**config.mk**
```make
export PLATFORM = asap7
export DESIGN_NAME = lsu_mem_initiator
export DESIGN_NICKNAME = d
export VERILOG_FILES = /design/src/rtl/lsu_mem_initiator_pkg.sv /design/src/rtl/lsu_mem_initiator_lane_align.sv /design/src/rtl/lsu_mem_initiator.sv
export SDC_FILE = /design/constraint.sdc
export NUM_CORES = 1
export LEC_CHECK = 0
export BUFFER_PORTS_ARGS = -buffer_cell BUFx2_ASAP7_75t_R
export CAP_MARGIN = 20
export CORE_ASPECT_RATIO = 0.75
export CORE_MARGIN = 2
export CORE_UTILIZATION = 45
export CORNER = TC
export CTS_BUF_LIST = BUFx16f_ASAP7_75t_R
export CTS_CLUSTER_DIAMETER = 25
export DETAILED_ROUTE_END_ITERATION = 10
export PLACE_DENSITY = 0.68
export REMOVE_ABC_BUFFERS = 1
export SYNTH_ARGS = -nofsm -noshare
export SYNTH_HDL_FRONTEND = slang
export SYNTH_SLANG_ARGS = --single-unit
```
**constraint.sdc**
```tcl
# times in ps, capacitances in fF
create_clock -name clk -period 725 [get_ports clk]
set_input_delay 72.5 -clock clk [delete_from_list [all_inputs] [get_ports clk]]
set_output_delay 72.5 -clock clk [all_outputs]
set_load 3 [all_outputs]
```
**src/rtl/lsu_mem_initiator_pkg.sv**
```systemverilog
// Shared definitions for the load/store memory initiator: access-type
// encodings, FSM state encoding and an alignment helper.
package lsu_mem_initiator_pkg;

    localparam logic [2:0] DM_W  = 3'd0;
    localparam logic [2:0] DM_H  = 3'd1;
    localparam logic [2:0] DM_HU = 3'd2;
    localparam logic [2:0] DM_B  = 3'd3;
    localparam logic [2:0] DM_BU = 3'd4;

    typedef enum logic [1:0] {
        ST_IDLE = 2'd0,
        ST_RD   = 2'd1,
        ST_WR   = 2'd2,
        ST_RESP = 2'd3
    } lsu_state_t;

    // Codes 5..7 are not access types.
    function automatic logic op_is_valid(input logic [2:0] op);
        return (op <= DM_BU);
    endfunction

    // True when the low address bits are not aligned to the access size.
    function automatic logic op_is_misaligned(input logic [2:0] op, input logic [1:0] lo);
        return (((op == DM_H) || (op == DM_HU)) && lo[0]) || ((op == DM_W) && (lo != 2'b00));
    endfunction

endpackage

```
**src/rtl/lsu_mem_initiator_lane_align.sv**
```systemverilog
// Combinational byte/halfword lane logic: extracts and extends load data
// from a memory word, and merges sub-word store data into an old word.
module lsu_lane_align
    import lsu_mem_initiator_pkg::*;
(
    input  logic [31:0] word,
    input  logic [31:0] wdata,
    input  logic [1:0]  addr_lo,
    input  logic [2:0]  op,
    output logic [31:0] load_data,
    output logic [31:0] merged
);

    logic [7:0]  byte_sel;
    logic [15:0] half_sel;

    // Pick the addressed byte and halfword lanes out of the word
    always_comb begin
        byte_sel = word[7:0];
        case (addr_lo)
            2'd0: byte_sel = word[7:0];
            2'd1: byte_sel = word[15:8];
            2'd2: byte_sel = word[23:16];
            2'd3: byte_sel = word[31:24];
            default: byte_sel = word[7:0];
        endcase
        half_sel = addr_lo[1] ? word[31:16] : word[15:0];
    end

    // Sign- or zero-extend the selected lane according to the access type
    always_comb begin
        load_data = 32'd0;
        case (op)
            DM_W:    load_data = word;
            DM_H:    load_data = {{16{half_sel[15]}}, half_sel};
            DM_HU:   load_data = {16'd0, half_sel};
            DM_B:    load_data = {{24{byte_sel[7]}}, byte_sel};
            DM_BU:   load_data = {24'd0, byte_sel};
            default: load_data = 32'd0;
        endcase
    end

    // Overwrite only the addressed lane, keeping all other bytes of the old word
    always_comb begin
        merged = word;
        case (op)
            DM_W: merged = wdata;
            DM_H, DM_HU: begin
                if (addr_lo[1]) merged[31:16] = wdata[15:0];
                else            merged[15:0]  = wdata[15:0];
            end
            DM_B, DM_BU: begin
                case (addr_lo)
                    2'd0: merged[7:0]   = wdata[7:0];
                    2'd1: merged[15:8]  = wdata[7:0];
                    2'd2: merged[23:16] = wdata[7:0];
                    2'd3: merged[31:24] = wdata[7:0];
                    default: merged = word;
                endcase
            end
            default: merged = word;
        endcase
    end

endmodule

```
**src/rtl/lsu_mem_initiator.sv**
```systemverilog
// Load/store initiator between the CPU MEM stage and a word-wide memory
// port with req/ack handshake. Sub-word stores are done as read-modify-write.
// Optional build macro LSU_MISALIGN_EN: misaligned h/hu/w accesses are
// rejected with an error instead of being force-aligned.
module lsu_mem_initiator
    import lsu_mem_initiator_pkg::*;
#(
    parameter int ADDR_W  = 10,
    parameter int TIMEOUT = 255
) (
    input  logic              clk,
    input  logic              reset,
    input  logic              req_valid,
    output logic              req_ready,
    input  logic              req_we,
    input  logic [2:0]        req_op,
    input  logic [31:0]       req_addr,
    input  logic [31:0]       req_wdata,
    output logic              resp_valid,
    output logic [31:0]       resp_rdata,
    output logic              resp_err,
    output logic              mem_req,
    output logic              mem_we,
    output logic [ADDR_W-1:0] mem_addr,
    output logic [31:0]       mem_wdata,
    input  logic [31:0]       mem_rdata,
    input  logic              mem_ack
);

    lsu_state_t        state, state_n;
    logic              lat_we, lat_we_n;
    logic [2:0]        lat_op, lat_op_n;
    logic [1:0]        lat_lo, lat_lo_n;
    logic [31:0]       lat_wdata, lat_wdata_n;
    logic [7:0]        wait_cnt, wait_cnt_n;
    logic              mem_req_n, mem_we_n;
    logic [ADDR_W-1:0] mem_addr_n;
    logic [31:0]       mem_wdata_n, resp_rdata_n;
    logic              resp_err_n;
    logic [31:0]       load_data, merged_word;
    logic              misaligned, timed_out;
    logic              unused_addr_hi;

    assign unused_addr_hi = ^req_addr[31:ADDR_W+2];
    assign req_ready      = (state == ST_IDLE);
    assign resp_valid     = (state == ST_RESP);
    assign timed_out      = (wait_cnt == 8'(TIMEOUT - 1));

    lsu_lane_align u_lane_align (
        .word      (mem_rdata),
        .wdata     (lat_wdata),
        .addr_lo   (lat_lo),
        .op        (lat_op),
        .load_data (load_data),
        .merged    (merged_word)
    );

    // Decide whether alignment alone rejects the incoming request
    always_comb begin
`ifdef LSU_MISALIGN_EN
        misaligned = op_is_misaligned(req_op, req_addr[1:0]);
`else
        misaligned = 1'b0;
`endif
    end

    // State register; reset aborts any transaction in flight
    always_ff @(posedge clk or posedge reset) begin
        if (reset) state <= ST_IDLE;
        else       state <= state_n;
    end

    // Next state plus next values of the request latch, memory request and response registers
    always_comb begin
        state_n      = state;
        lat_we_n     = lat_we;
        lat_op_n     = lat_op;
        lat_lo_n     = lat_lo;
        lat_wdata_n  = lat_wdata;
        wait_cnt_n   = wait_cnt;
        mem_req_n    = mem_req;
        mem_we_n     = mem_we;
        mem_addr_n   = mem_addr;
        mem_wdata_n  = mem_wdata;
        resp_rdata_n = resp_rdata;
        resp_err_n   = resp_err;
        case (state)
            ST_IDLE: begin
                if (req_valid) begin
                    lat_we_n     = req_we;
                    lat_op_n     = req_op;
                    lat_lo_n     = req_addr[1:0];
                    lat_wdata_n  = req_wdata;
                    mem_addr_n   = req_addr[ADDR_W+1:2];
                    wait_cnt_n   = 8'd0;
                    resp_rdata_n = 32'd0;
                    resp_err_n   = 1'b0;
                    if (!op_is_valid(req_op) || misaligned ||
                        (req_we && ((req_op == DM_HU) || (req_op == DM_BU)))) begin
                        state_n    = ST_RESP;
                        resp_err_n = 1'b1;
                    end else if (req_we && (req_op == DM_W)) begin
                        state_n     = ST_WR;
                        mem_req_n   = 1'b1;
                        mem_we_n    = 1'b1;
                        mem_wdata_n = req_wdata;
                    end else begin
                        state_n   = ST_RD;
                        mem_req_n = 1'b1;
                        mem_we_n  = 1'b0;
                    end
                end
            end
            ST_RD: begin
                if (mem_ack) begin
                    wait_cnt_n = 8'd0;
                    if (lat_we) begin
                        state_n     = ST_WR;
                        mem_we_n    = 1'b1;
                        mem_wdata_n = merged_word;
                    end else begin
                        state_n      = ST_RESP;
                        mem_req_n    = 1'b0;
                        resp_rdata_n = load_data;
                    end
                end else if (timed_out) begin
                    state_n    = ST_RESP;
                    mem_req_n  = 1'b0;
                    resp_err_n = 1'b1;
                end else begin
                    wait_cnt_n = wait_cnt + 8'd1;
                end
            end
            ST_WR: begin
                if (mem_ack) begin
                    state_n   = ST_RESP;
                    mem_req_n = 1'b0;
                    mem_we_n  = 1'b0;
                end else if (timed_out) begin
                    state_n    = ST_RESP;
                    mem_req_n  = 1'b0;
                    mem_we_n   = 1'b0;
                    resp_err_n = 1'b1;
                end else begin
                    wait_cnt_n = wait_cnt + 8'd1;
                end
            end
            ST_RESP: begin
                state_n      = ST_IDLE;
                mem_we_n     = 1'b0;
                resp_rdata_n = 32'd0;
                resp_err_n   = 1'b0;
            end
            default: state_n = ST_IDLE;
        endcase
    end

    // Registered datapath: request latch, timeout counter, memory request and response
    always_ff @(posedge clk or posedge reset) begin
        if (reset) begin
            lat_we     <= 1'b0;
            lat_op     <= 3'd0;
            lat_lo     <= 2'd0;
            lat_wdata  <= 32'd0;
            wait_cnt   <= 8'd0;
            mem_req    <= 1'b0;
            mem_we     <= 1'b0;
            mem_addr   <= '0;
            mem_wdata  <= 32'd0;
            resp_rdata <= 32'd0;
            resp_err   <= 1'b0;
        end else begin
            lat_we     <= lat_we_n;
            lat_op     <= lat_op_n;
            lat_lo     <= lat_lo_n;
            lat_wdata  <= lat_wdata_n;
            wait_cnt   <= wait_cnt_n;
            mem_req    <= mem_req_n;
            mem_we     <= mem_we_n;
            mem_addr   <= mem_addr_n;
            mem_wdata  <= mem_wdata_n;
            resp_rdata <= resp_rdata_n;
            resp_err   <= resp_err_n;
        end
    end

endmodule

```
## Word-level counts from Yosys, hierarchy flattened

Index checks and enable logic that the tools add are counted.

| cells by class | value |
|---|---|
| add/subtract/negate cells | 1 |
| order comparisons | 1 |
| equal/unequal tests | 24 |
| muxes and demuxes | 53 |
| reductions and logical operators | 22 |

Operator list:

| kind | number |
|---|---|
| two-way mux 32 bit | 8 |
| one-hot mux 32 bit (3 select lines) | 2 |
| one-hot mux 32 bit (5 select lines) | 1 |
| two-way mux 8 bit | 8 |
| one-hot mux 32 bit (2 select lines) | 1 |
| two-way mux 16 bit | 3 |
| one-hot mux 8 bit (4 select lines) | 1 |
| one-hot mux 8 bit (3 select lines) | 1 |
| two-way mux 1 bit | 18 |
| inequality test 2 bit, second input constant | 7 |
| two-way mux 2 bit | 6 |
| equality test 3 x 2 -> 1 bit, second input constant | 3 |
| adder 8 x 1 -> 8 bit, second input constant | 1 |
| equality test 2 bit, second input constant | 4 |
| equality test 8 bit, second input constant | 1 |
| one-hot mux 2 bit (4 select lines) | 1 |
| AND reduction 4 bit | 2 |
| equality test 3 bit, second input constant | 2 |
| zero test 3 bit | 2 |
| inequality test 3 bit, second input constant | 2 |
| one-hot mux 1 bit (3 select lines) | 2 |
| AND reduction 3 bit | 2 |
| AND reduction 6 bit | 1 |
| nonzero test 3 bit | 2 |
| other kinds (13) | 20 |

| word-level totals | value |
|---|---|
| register bits after elaboration | 125 |
| input bits | 104 |
| output and inout bits | 79 |
| logic and storage cells | 113 |

## Longest topological paths before layout

Gate-level depths: netlist of run 1.

| depth | value |
|---|---|
| depth after elaboration | 7 |
| depth in mapped cells | 8 |
| depth with buffers taken out | 6 |

## Cells and area by module

From an unflattened synthesis of run 1, not the netlist that was laid out.

| unflattened totals | value |
|---|---|
| cell total of the unflattened synthesis | 827 |
| area total of the unflattened synthesis | 110.721 µm² |

Modules (own cells, without submodules):

| module | instances | cells each | area an instance (µm²) |
|---|---|---|---|
| lsu_mem_initiator | 1 | 649 | 90.032 |
| lsu_lane_align | 1 | 178 | 20.689 |

## Worst setup path after synthesis of run 1

Ideal clock, no wire load.

| timing | value |
|---|---|
| path type | reg2reg |
| start | register state[0] |
| end | register mem_wdata[0] |
| library setup time | 18.9 ps |
| arrival | 263.2 ps |
| setup slack | 442.9 ps |
| cell stages (with the launch flop) | 7 |
| buffers on the path | 1 |
| clock period less this slack | 282.1 ps |
| cell sequence | DFFASRHQNx1 > INVx1 > AND2x2 > AOI221x1 > NAND2x1 > BUFx3 > AO22x2 |

| on the way | value |
|---|---|
| longest elaborated chain between the ends | 3 |
| elaborated cells between the ends (all ways) | 10 |
| those cells by class | 6 x eq/ne; 1 x mux; 3 x reduce/logical |

RTL lines:

| item | line | source |
|---|---|---|
| from (decl) | lsu_mem_initiator.sv:30 | `lsu_state_t state, state_n;` |
| from (signal assigned) | lsu_mem_initiator.sv:70 | `else state <= state_n;` |
| equality test 2 x 1 -> 1 bit or zero test 2 bit (tied branches) | lsu_mem_initiator.sv:87 | `case (state)` |
| inequality test 2 bit (no source line), or another cell as far along | - |  |
| AND reduction 6 bit (no source line) | - |  |
| to (signal assigned) | lsu_mem_initiator.sv:181 | `mem_wdata <= mem_wdata_n;` |
| to (decl) | lsu_mem_initiator.sv:25 | `output logic [31:0] mem_wdata,` |

Parallel ways exist; a longest one is shown, timed or not.
A chain may end at the register's enable or synchronous reset.

## Worst setup path after layout of run 1

| timing | value |
|---|---|
| start | register state[0] |
| end | register mem_wdata[6] |

Same word-level chain as after synthesis.

==> run metrics, run 1 <==
commonest non-fill, non-tap cells in the layout=BUFx2, INVx1, DFFASRHQNx1, TIEHIx1, AO21x1; largest family of logic cells by synthesized area=compound AO/OA/AOI/OAI gates; max_slew headroom=0.167; register area share after synthesis=0.400; CP max stage delay=100 ps; first-pass GRT wire length=5020 µm; simple logic cell fraction of the synthesized area=0.118; CTS buffer count=17; Final Max Tran Viols=0; M4 wire len=523 µm; Die Wd=22.7 µm; Yosys cell types=35; CP endpoint kind=flop; VDD IR max=0.00329 V; detailed placer's ending HPWL=2330 µm; P&R area growth vs syn=18.4%; CTS clock-pin slew for the worst setup and hold paths=11 ps; required time worst endpoint=763 ps; slowest cell on the critical path=DFFASRHQNx1; Pre-antenna DRT Iters=4; nets=1229; xor/xnor cell area share of the yosys netlist=0.00554; Place WS=207 ps; CP most frequent cell=BUFx3; WP buf/inv=3; post-synthesis compound-gate area fraction=0.372; synthesized-area fraction occupied by adder cells=0; f_max=1900 MHz; slew of the pin with the lowest slew margin=267 ps; Hold/Removal Path Class=in2async; Core Footprint=257 µm²; H-tree depth=4; commonest non-fill, non-tap cell in the layout=BUFx2; DRC=0; Final Worst Setup Slack=198 ps; routability cong.=0.565; Max Cap Violations=0; final wirelength=3410 µm; setup bufs post-CTS=0; Initial Utilization=0.461; overall routing resource usage=0.0981; largest net degree at the start of global routing=126; Hold Fails Final Rpt=0; Crit Path Max Fanout=36; vias in the first global route=8506; die area=410 µm²; Crit Path Category=reg2reg; post-cts sizing count=0; CTS root buffer=BUFx16f; via-per-instance ratio=8.21; Leakage=102 nW; area of the mapped netlist=118 µm²; Power Density=10100 nW/µm²; Buffers on Ports=162; row cnt=51; DR iter-0 viols=366; wire per inst=2.75 µm; worst skew pair latency=60 ps; CP Cell Sequence=INVx1, AND2x2, AOI221x1, BUFx3, NAND2x1, BUFx3, AO22x2; clk_skew=5.33 ps; Setup TNS=0 ps; CTS tree=done; crit start category=flop; routed vias=10200; Arr. time, crit path=565 ps; Mapped Cells=888; antenna diode count=0; Setup Viol. Count Final=0; num ports=183; outcome=complete, no violations; chip height=18.1 µm; Tmin final=527 ps; flops & latches, synth=125; clk buf depth=2; Mean Syn Cell Area=0.133 µm²; share of cells above drive strength 1=0.381; Final period util=0.726; RSZ-0062 raised after global routing=no; Antenna Nets Post-Route=0; Clock Sinks=125; Yosys warnings=1; M3 Wirelength=1460 µm; wl on M2=1260 µm; GR Overflow Total=0; Post-CTS Hold Buffers=0; Top delay family on crit path=simple AND/OR/NAND/NOR gates
logic make-up (layout without fill, tap and decap cells):
family | count (synthesis) | after routing
compound gates | 391 | 391
xor+xnor | 4 | 4
buf+inv | 213 | 337
flops | 125 | 125
other cells | 1 | 125
simple gates | 154 | 154
Yosys cell counts:
master,number,area [µm²]
NAND3x1,1,0.160
XOR2x2,2,0.321
BUFx12f,1,0.262
DFFASRHQNx1,125,47.4
BUFx6f,4,0.583
AND4x1,1,0.102
AOI21x1,5,0.583
AO32x1,40,4.67
AND3x1,30,2.62
AO211x2,3,0.700
INVx2,1,0.0583
OAI22x1,1,0.146
BUFx2,64,4.67
XNOR2x2,1,0.160
INVx1,132,5.77
OA211x2,71,8.28
AO21x1,115,10.1
OR3x1,11,0.962
TIEHIx1,1,0.0437
AO222x2,7,1.22
AO221x1,37,5.39
OR4x1,19,1.94
AND2x4,2,0.292
AO22x2,30,4.37
AO22x1,2,0.262
BUFx3,9,0.787
XNOR2x1,1,0.175
OR2x2,3,0.262
OA21x2,70,7.14
BUFx4f,2,0.233
NOR2x1,19,1.66
AND2x2,40,3.50
NAND2x1,28,2.45
AOI221x1,1,0.204
OAI21x1,9,1.05
sequential cells by signal, summed over array words and instances, names as in the netlist:
name,flops
mem_we,1
state,2
mem_addr,10
mem_wdata,32
resp_rdata,32
wait_cnt,8
lat_op,3
resp_err,1
lat_lo,2
mem_req,1
lat_wdata,32
lat_we,1
stage by stage:
step                      cell area (µm²)  hold slack (ps)  utilization  total power [mW]  instances
after floorplan                       117             55.0            -             0.984        932
after CTS                             139             31.7        0.542              1.42       1236
after global routing                  140             25.7        0.545              1.47       1238
final                                 140             27.6        0.545              1.42       1238
after global placement                133             56.9        0.518              1.15       1206
after detailed placement              133             56.8        0.518              1.16       1206
final cells by class:
cell class                      count  area (µm²)
Sequential cell                   125        47.4
Tie cell                          125        5.47
Timing Repair Buffer              174        13.6
Multi-Input combinational cell    549        58.7
Tap cell                          102        2.97
Fill cell                        1447         117
Clock inverter                     13       0.787
Clock buffer                       17        5.45
Inverter                          133        5.89
power by group:
group | internal [mW] | switching [mW] | total, mW
Combinational | 0.366 | 0.437 | 0.803
Clock | 0.164 | 0.0961 | 0.260
Sequential | 0.310 | 0.0497 | 0.360
tightest hold or removal path, stage by stage:
cell,delay [ps]
BUFx2,17
INVx4,7
BUFx6f,16
worst paths after layout:
check / from / end / slack, ps / cells after the start
min: reset / wait_cnt[3] / 28 / 3
min reg2reg: mem_req / mem_req / 56 / 1
max: state[0] / mem_wdata[6] / 198 / 7
max in group asynchronous: reset / lat_wdata[18] / 571 / 5
min in group clk: req_addr[7] / mem_addr[5] / 36 / 2
max reg2reg: state[0] / mem_wdata[6] / 198 / 7
layer usage:
metal | global-route usage | share of wire
M6 | 0 | 0
M2 | 0.244 | 0.37
M7 | 0 | 0
M5 | 0.0323 | 0.048
M3 | 0.168 | 0.43
M4 | 0.0408 | 0.15
No activity file was read; power rests on OpenSTA's default activity.
==> inputs of run 2 (changes only) <==
- ABC_AREA: not set -> 1
- PLACE_DENSITY: 0.68 -> 0.67
- clock period: 725 -> 537 ps (I/O delays scaled with it)
==> run metrics, run 2 <==
f_max=2390 MHz (was 1900 MHz); max_slew headroom=0.258 (was 0.167); Yosys cell types=29 (was 35); row cnt=57 (was 51); wire per inst=2.41 µm (was 2.75 µm); Seq pwr share=0.217 (was 0.253); H-tree depth=4 (unchanged); CTS tree=done (unchanged); slew of the pin with the lowest slew margin=237 ps (was 267 ps); Tmin final=419 ps (was 527 ps); routability cong.=0.558 (was 0.565); switching share of power=0.528 (was 0.409); P&R area growth vs syn=14.8% (was 18.4%); Clock power frac=0.148 (was 0.183); Final Max Tran Viols=0 (unchanged); Buffers on Ports=162 (unchanged); NetSw=1.30 mW (was 0.582 mW); Hold WS=13.2 ps (was 27.6 ps); CP max stage delay=95 ps (was 100 ps); CP Cell Sequence=INVx3, NOR2x1, AO21x2, NOR2x2, INVx4, OAI21x1 (was INVx1, AND2x2, AOI221x1, BUFx3, NAND2x1, BUFx3, AO22x2); commonest non-fill, non-tap cell in the layout=OAI21x1 (was BUFx2); leading registers by flop count=lat_wdata (32), mem_wdata (32), resp_rdata (32) (unchanged); fillers=1802 (was 1447); Final period util=0.780 (was 0.726); worst skew pair latency=62 ps (was 60 ps); Max Cap Violations=0 (unchanged); Initial Utilization=0.459 (was 0.461); top-area cell type share of the netlist area=0.323 (was 0.400); RSZ-0062 raised after global routing=no (unchanged); clk buf depth=2 (unchanged); slowest cell on the critical path=DFFASRHQNx1 (unchanged); register area share after synthesis=0.323 (was 0.400); Pre-antenna DRT Iters=4 (unchanged); final wirelength=3750 µm (was 3410 µm); Antenna Nets Post-Route=0 (unchanged); DRC=0 (unchanged); post-synth top area cell=DFFASRHQNx1 (unchanged); top cells by count, synth=OAI21x1, NAND2x1, INVx1 (was INVx1, DFFASRHQNx1, AO21x1); Main synth FF type=DFFASRHQNx1 (unchanged); outcome=complete, no violations (unchanged); Crit Path Max Fanout=35 (was 36); die area=488 µm² (was 410 µm²); area of the mapped netlist=147 µm² (was 118 µm²); routed vias=11200 (was 10200); Hold/Removal Path Class=in2reg (was in2async); nets=1531 (was 1229); flops & latches, synth=125 (unchanged); CTS clock-pin slew for the worst setup and hold paths=12 ps (was 11 ps); Setup Viol. Count Final=0 (unchanged); CTS buffer count=17 (unchanged); VDD IR max=0.00525 V (was 0.00329 V); setup bufs post-CTS=0 (unchanged); Hold Fails Final Rpt=0 (unchanged); reg-to-reg slack, setup=118 ps (was 198 ps); Power Density=14600 nW/µm² (was 10100 nW/µm²); Die Wd=24.9 µm (was 22.7 µm); DR iter-0 viols=222 (was 366); detailed placer's ending HPWL=2710 µm (was 2330 µm); Crit Path Category=reg2reg (unchanged); via-per-instance ratio=7.20 (was 8.21); Core Footprint=320 µm² (was 257 µm²); Final Worst Setup Slack=118 ps (was 198 ps); CTS root buffer=BUFx16f (unchanged); CP endpoint kind=flop (unchanged); Clock Sinks=125 (unchanged); Comb pwr share=0.635 (was 0.564); required time worst endpoint=571 ps (was 763 ps); first-pass GRT wire length=5690 µm (was 5020 µm); most frequent cell after synthesis=OAI21x1 (was INVx1); Mapped Cells=1194 (was 888); Mean Syn Cell Area=0.123 µm² (was 0.133 µm²); GR Overflow Total=0 (unchanged); Arr. time, crit path=453 ps (was 565 ps); overall routing resource usage=0.0927 (was 0.0981); chip height=19.6 µm (was 18.1 µm); post-cts sizing count=0 (unchanged); Leakage=114 nW (was 102 nW); Place WS=126 ps (was 207 ps); Final Cell Area=169 µm² (was 140 µm²); antenna diode count=0 (unchanged); Setup TNS=0 ps (unchanged); vias in the first global route=9948 (was 8506); Post-DP Area=162 µm² (was 133 µm²); FFs w/ async S/R, synth=1.00 (unchanged); post-layout util=0.527 (was 0.545); crit start category=flop (unchanged); share of cells above drive strength 1=0.180 (was 0.381); commonest non-fill, non-tap cells in the layout=OAI21x1, NAND2x1, BUFx2, INVx1 (was BUFx2, INVx1, DFFASRHQNx1, TIEHIx1, AO21x1); clk_skew=6.75 ps (was 5.33 ps); largest net degree at the start of global routing=91 (was 126); Post-CTS Hold Buffers=0 (unchanged); P_int=1.16 mW (was 0.841 mW); Yosys warnings=1 (unchanged); top cells by area, synth=DFFASRHQNx1, OAI21x1, NAND2x1 (was DFFASRHQNx1, AO21x1, OA211x2); num ports=183 (unchanged)
run 2: cell count changes after synthesis, moves of 20 or more:
cell / before / now
NAND3x1: 1 / 34
OA211x2: 71 / 0
OA21x2: 70 / 3
NOR2x1: 19 / 95
OAI21x1: 9 / 271
AO32x1: 40 / 0
AND3x1: 30 / 10
AO221x1: 37 / 0
AO21x1: 115 / 93
AO22x2: 30 / 0
NAND2x1: 28 / 207
AOI21x1: 5 / 44
run 2: worst max-delay path, delay by kind of cell (launching register included):
family | cells | cell delay (ps)
AO/OA/AOI/OAI | 2 | 62
buffers and inverters | 2 | 121
flip-flops | 1 | 95
AND/OR/NAND/NOR | 2 | 100
run 2: worst paths after layout:
| path | startpoint | endpoint | cells after the start |
|---|---|---|---|
| setup / recovery | state[0] | resp_rdata[7] | 6 |
| hold / removal | req_addr[8] | mem_addr[6] | 2 |
| setup reg to reg | state[0] | resp_rdata[7] | 6 |
| hold reg to reg | resp_err | resp_err | 1 |
| max in group asynchronous | reset | lat_wdata[4] | 3 |
| min in group asynchronous | reset | mem_addr[6] | 2 |
run 2: final cells by class:
cell class	instances	area [µm²]	share of cell area
clock buffer	17	5.45	0.0324
tap	114	3.32	0.0197
sequential	125	47.4	0.281
multi-input combinational	818	84.9	0.504
timing repair buffer	183	13.9	0.0827
inverter	157	7.06	0.0419
tie	125	5.47	0.0324
clock inverter	15	1.02	0.00606
run 2: power by group through the flow:
stage / Sequential (mW) / Clock, mW / Combinational, mW
floorplan: 0.562 / 0 / 1.26
global placement: 0.539 / 0 / 1.56
detailed placement: 0.540 / 0 / 1.57
CTS: 0.536 / 0.368 / 1.57
global route: 0.544 / 0.378 / 1.65
finish: 0.535 / 0.364 / 1.56
run 2: cell families (layout without fill, tap and decap cells):
group | after synthesis | count (layout) | share of synthesized area
other | 1 | 125 | 0.000298
DFF | 125 | 125 | 0.323
buffers and inverters | 250 | 372 | 0.0990
AOI/OAI and AO/OA | 428 | 428 | 0.325
and+or+nand+nor | 390 | 390 | 0.253
run 2: layer usage:
layer,track usage,up-vias,wire length [µm]
M1,-,4182,-
M2,0.219,6249,1470
M3,0.170,629,1700
M4,0.0353,132,397
M5,0.0317,0,190
M6,0,0,0
M7,0,-,0
run 2: through the flow:
step / power (mW) / std cells
4_1_cts: 2.48 / 1554
6_report: 2.46 / 1554
5_1_grt: 2.57 / 1554
3_3_place_gp: 2.09 / 1522
2_1_floorplan: 1.83 / 1225
3_5_place_dp: 2.11 / 1522
==> inputs of run 3 (changes only) <==
- clock period: 537 -> 440 ps (I/O delays scaled with it)
==> run metrics, run 3 (same netlist as run 2, synthesis figures left out) <==
first-pass GRT wire length=5830 µm (was 5690 µm); clk_skew=5.44 ps (was 6.75 ps); Arr. time, crit path=405 ps (was 453 ps); overall routing resource usage=0.0950 (was 0.0927); wl on M2=1460 µm (was 1470 µm); WP buf/inv=2 (unchanged); crit start category=flop (unchanged); CTS clock-pin slew for the worst setup and hold paths=13 ps (was 12 ps); clk buf depth=2 (unchanged); commonest non-fill, non-tap cell in the layout=OAI21x1 (unchanged); Leakage=118 nW (was 114 nW); detailed placer's ending HPWL=2880 µm (was 2710 µm); wire per inst=2.43 µm (was 2.41 µm); share of cells above drive strength 1=0.196 (was 0.180); Pre-antenna DRT Iters=4 (unchanged); nets=1557 (was 1531); Hold/Removal Path Class=in2reg (unchanged); CP Cell Sequence=NAND2x1, INVx1, NOR2x2, INVx1, OAI22x1, AOI21x1, OAI21x1 (was INVx3, NOR2x1, AO21x2, NOR2x2, INVx4, OAI21x1); Clock Sinks=125 (unchanged); f_max=2710 MHz (was 2390 MHz); worst skew pair latency=60 ps (was 62 ps); vias in the first global route=10300 (was 9948); CP max stage delay=94 ps (was 95 ps); max_slew headroom=0.406 (was 0.258); Crit Path Category=reg2reg (unchanged); antenna diode count=0 (unchanged); commonest non-fill, non-tap cells in the layout=OAI21x1, NAND2x1, BUFx2, INVx1 (unchanged); Buffers on Ports=162 (unchanged); chip height=19.6 µm (unchanged); Power Density=17800 nW/µm² (was 14600 nW/µm²); CTS root buffer=BUFx16f (unchanged); DRC=0 (unchanged); largest net degree at the start of global routing=89 (was 91); Crit Path Max Fanout=16 (was 35); slew of the pin with the lowest slew margin=190 ps (was 237 ps); H-tree depth=4 (unchanged); final wirelength=3840 µm (was 3750 µm); Final period util=0.840 (was 0.780); Core Footprint=320 µm² (unchanged); die area=488 µm² (unchanged); num ports=183 (unchanged); Tmin final=369 ps (was 419 ps); highest metal used=M5 (unchanged); RSZ-0062 raised after global routing=no (unchanged); via-per-instance ratio=7.17 (was 7.20); VDD IR max=0.00910 V (was 0.00525 V); Die Wd=24.9 µm (unchanged); M3 Wirelength=1720 µm (was 1700 µm); row cnt=57 (unchanged); Initial Utilization=0.459 (unchanged); Final Max Tran Viols=0 (unchanged); Hold Fails Final Rpt=0 (unchanged); CTS buffer count=17 (unchanged); CP endpoint kind=flop (unchanged); Setup Viol. Count Final=0 (unchanged); Place WS=73.0 ps (was 126 ps); Max Cap Violations=0 (unchanged); Final Worst Setup Slack=70.6 ps (was 118 ps); post-cts sizing count=0 (unchanged); CTS tree=done (unchanged); overall power=3.04 mW (was 2.46 mW); routed vias=11300 (was 11200); slowest cell on the critical path=INVx1 (was DFFASRHQNx1); Antenna Nets Post-Route=0 (unchanged); leading registers by flop count=lat_wdata (32), mem_wdata (32), resp_rdata (32) (unchanged); DR iter-0 viols=196 (was 222); routability cong.=0.559 (was 0.558); P&R area growth vs syn=16.4% (was 14.8%); Top delay family on crit path=buffers and inverters (unchanged); M4 wire len=444 µm (was 397 µm); outcome=complete, no violations (unchanged); CP most frequent cell=INVx1; required time worst endpoint=475 ps (was 571 ps); GR Overflow Total=0 (unchanged)
## run 3: changes by cell type in the layout (fill, tap and decap cells not counted), sizes merged
| cell | before | now |
|---|---|---|
| BUF | 200 | 226 |
## run 3: path summary, 6_finish.rpt
| kind | startpoint | to | slack (ps) | depth (start not counted) |
|---|---|---|---|---|
| hold / removal | req_wdata[15] | lat_wdata[15] | 6 | 2 |
| hold reg to reg | resp_err | resp_err | 59 | 1 |
| min in group asynchronous | reset | mem_addr[6] | 18 | 3 |
| setup / recovery | lat_op[0] | resp_rdata[3] | 71 | 7 |
| setup reg to reg | lat_op[0] | resp_rdata[3] | 71 | 7 |
| max in group asynchronous | reset | lat_wdata[4] | 289 | 4 |
## run 3: routing by layer
metal,GRT usage,up-vias
M7,0,-
M6,0,0
M5,0.0345,0
M4,0.0356,139
M3,0.173,712
M2,0.225,6243
M1,-,4234
## run 3: power by group
group	total [mW]	leakage [nW]	switching, mW	internal (mW)
combinational	1.95	87.7	1.31	0.638
sequential	0.646	20.1	0.119	0.526
clock	0.446	9.77	0.172	0.274
## run 3: timing repair
action	in CTS	in global routing
endpoints found under the hold margin	20	0
setup buffers	0	0
hold buffers	11	0
## run 3: stage by stage
stage,instance area (µm²),TNS [ps],cells,hold WS [ps],utilization
2_1_floorplan,145,-28529,1225,51.9,-
3_3_place_gp,164,0,1537,59.5,0.511
3_5_place_dp,164,0,1537,59.7,0.511
4_1_cts,171,0,1580,0.113,0.534
5_1_grt,171,0,1580,2.38,0.534
6_report,171,0,1580,5.53,0.534
## run 3: cell type report
cell class                 instances  area, µm²
clock inverter                    15       1.05
sequential                       125       47.4
inverter                         157       7.06
multi-input combinational        818       84.9
clock buffer                      17       5.45
fill                            1716        149
tap                              114       3.32
timing repair buffer             209       16.2
tie                              125       5.47
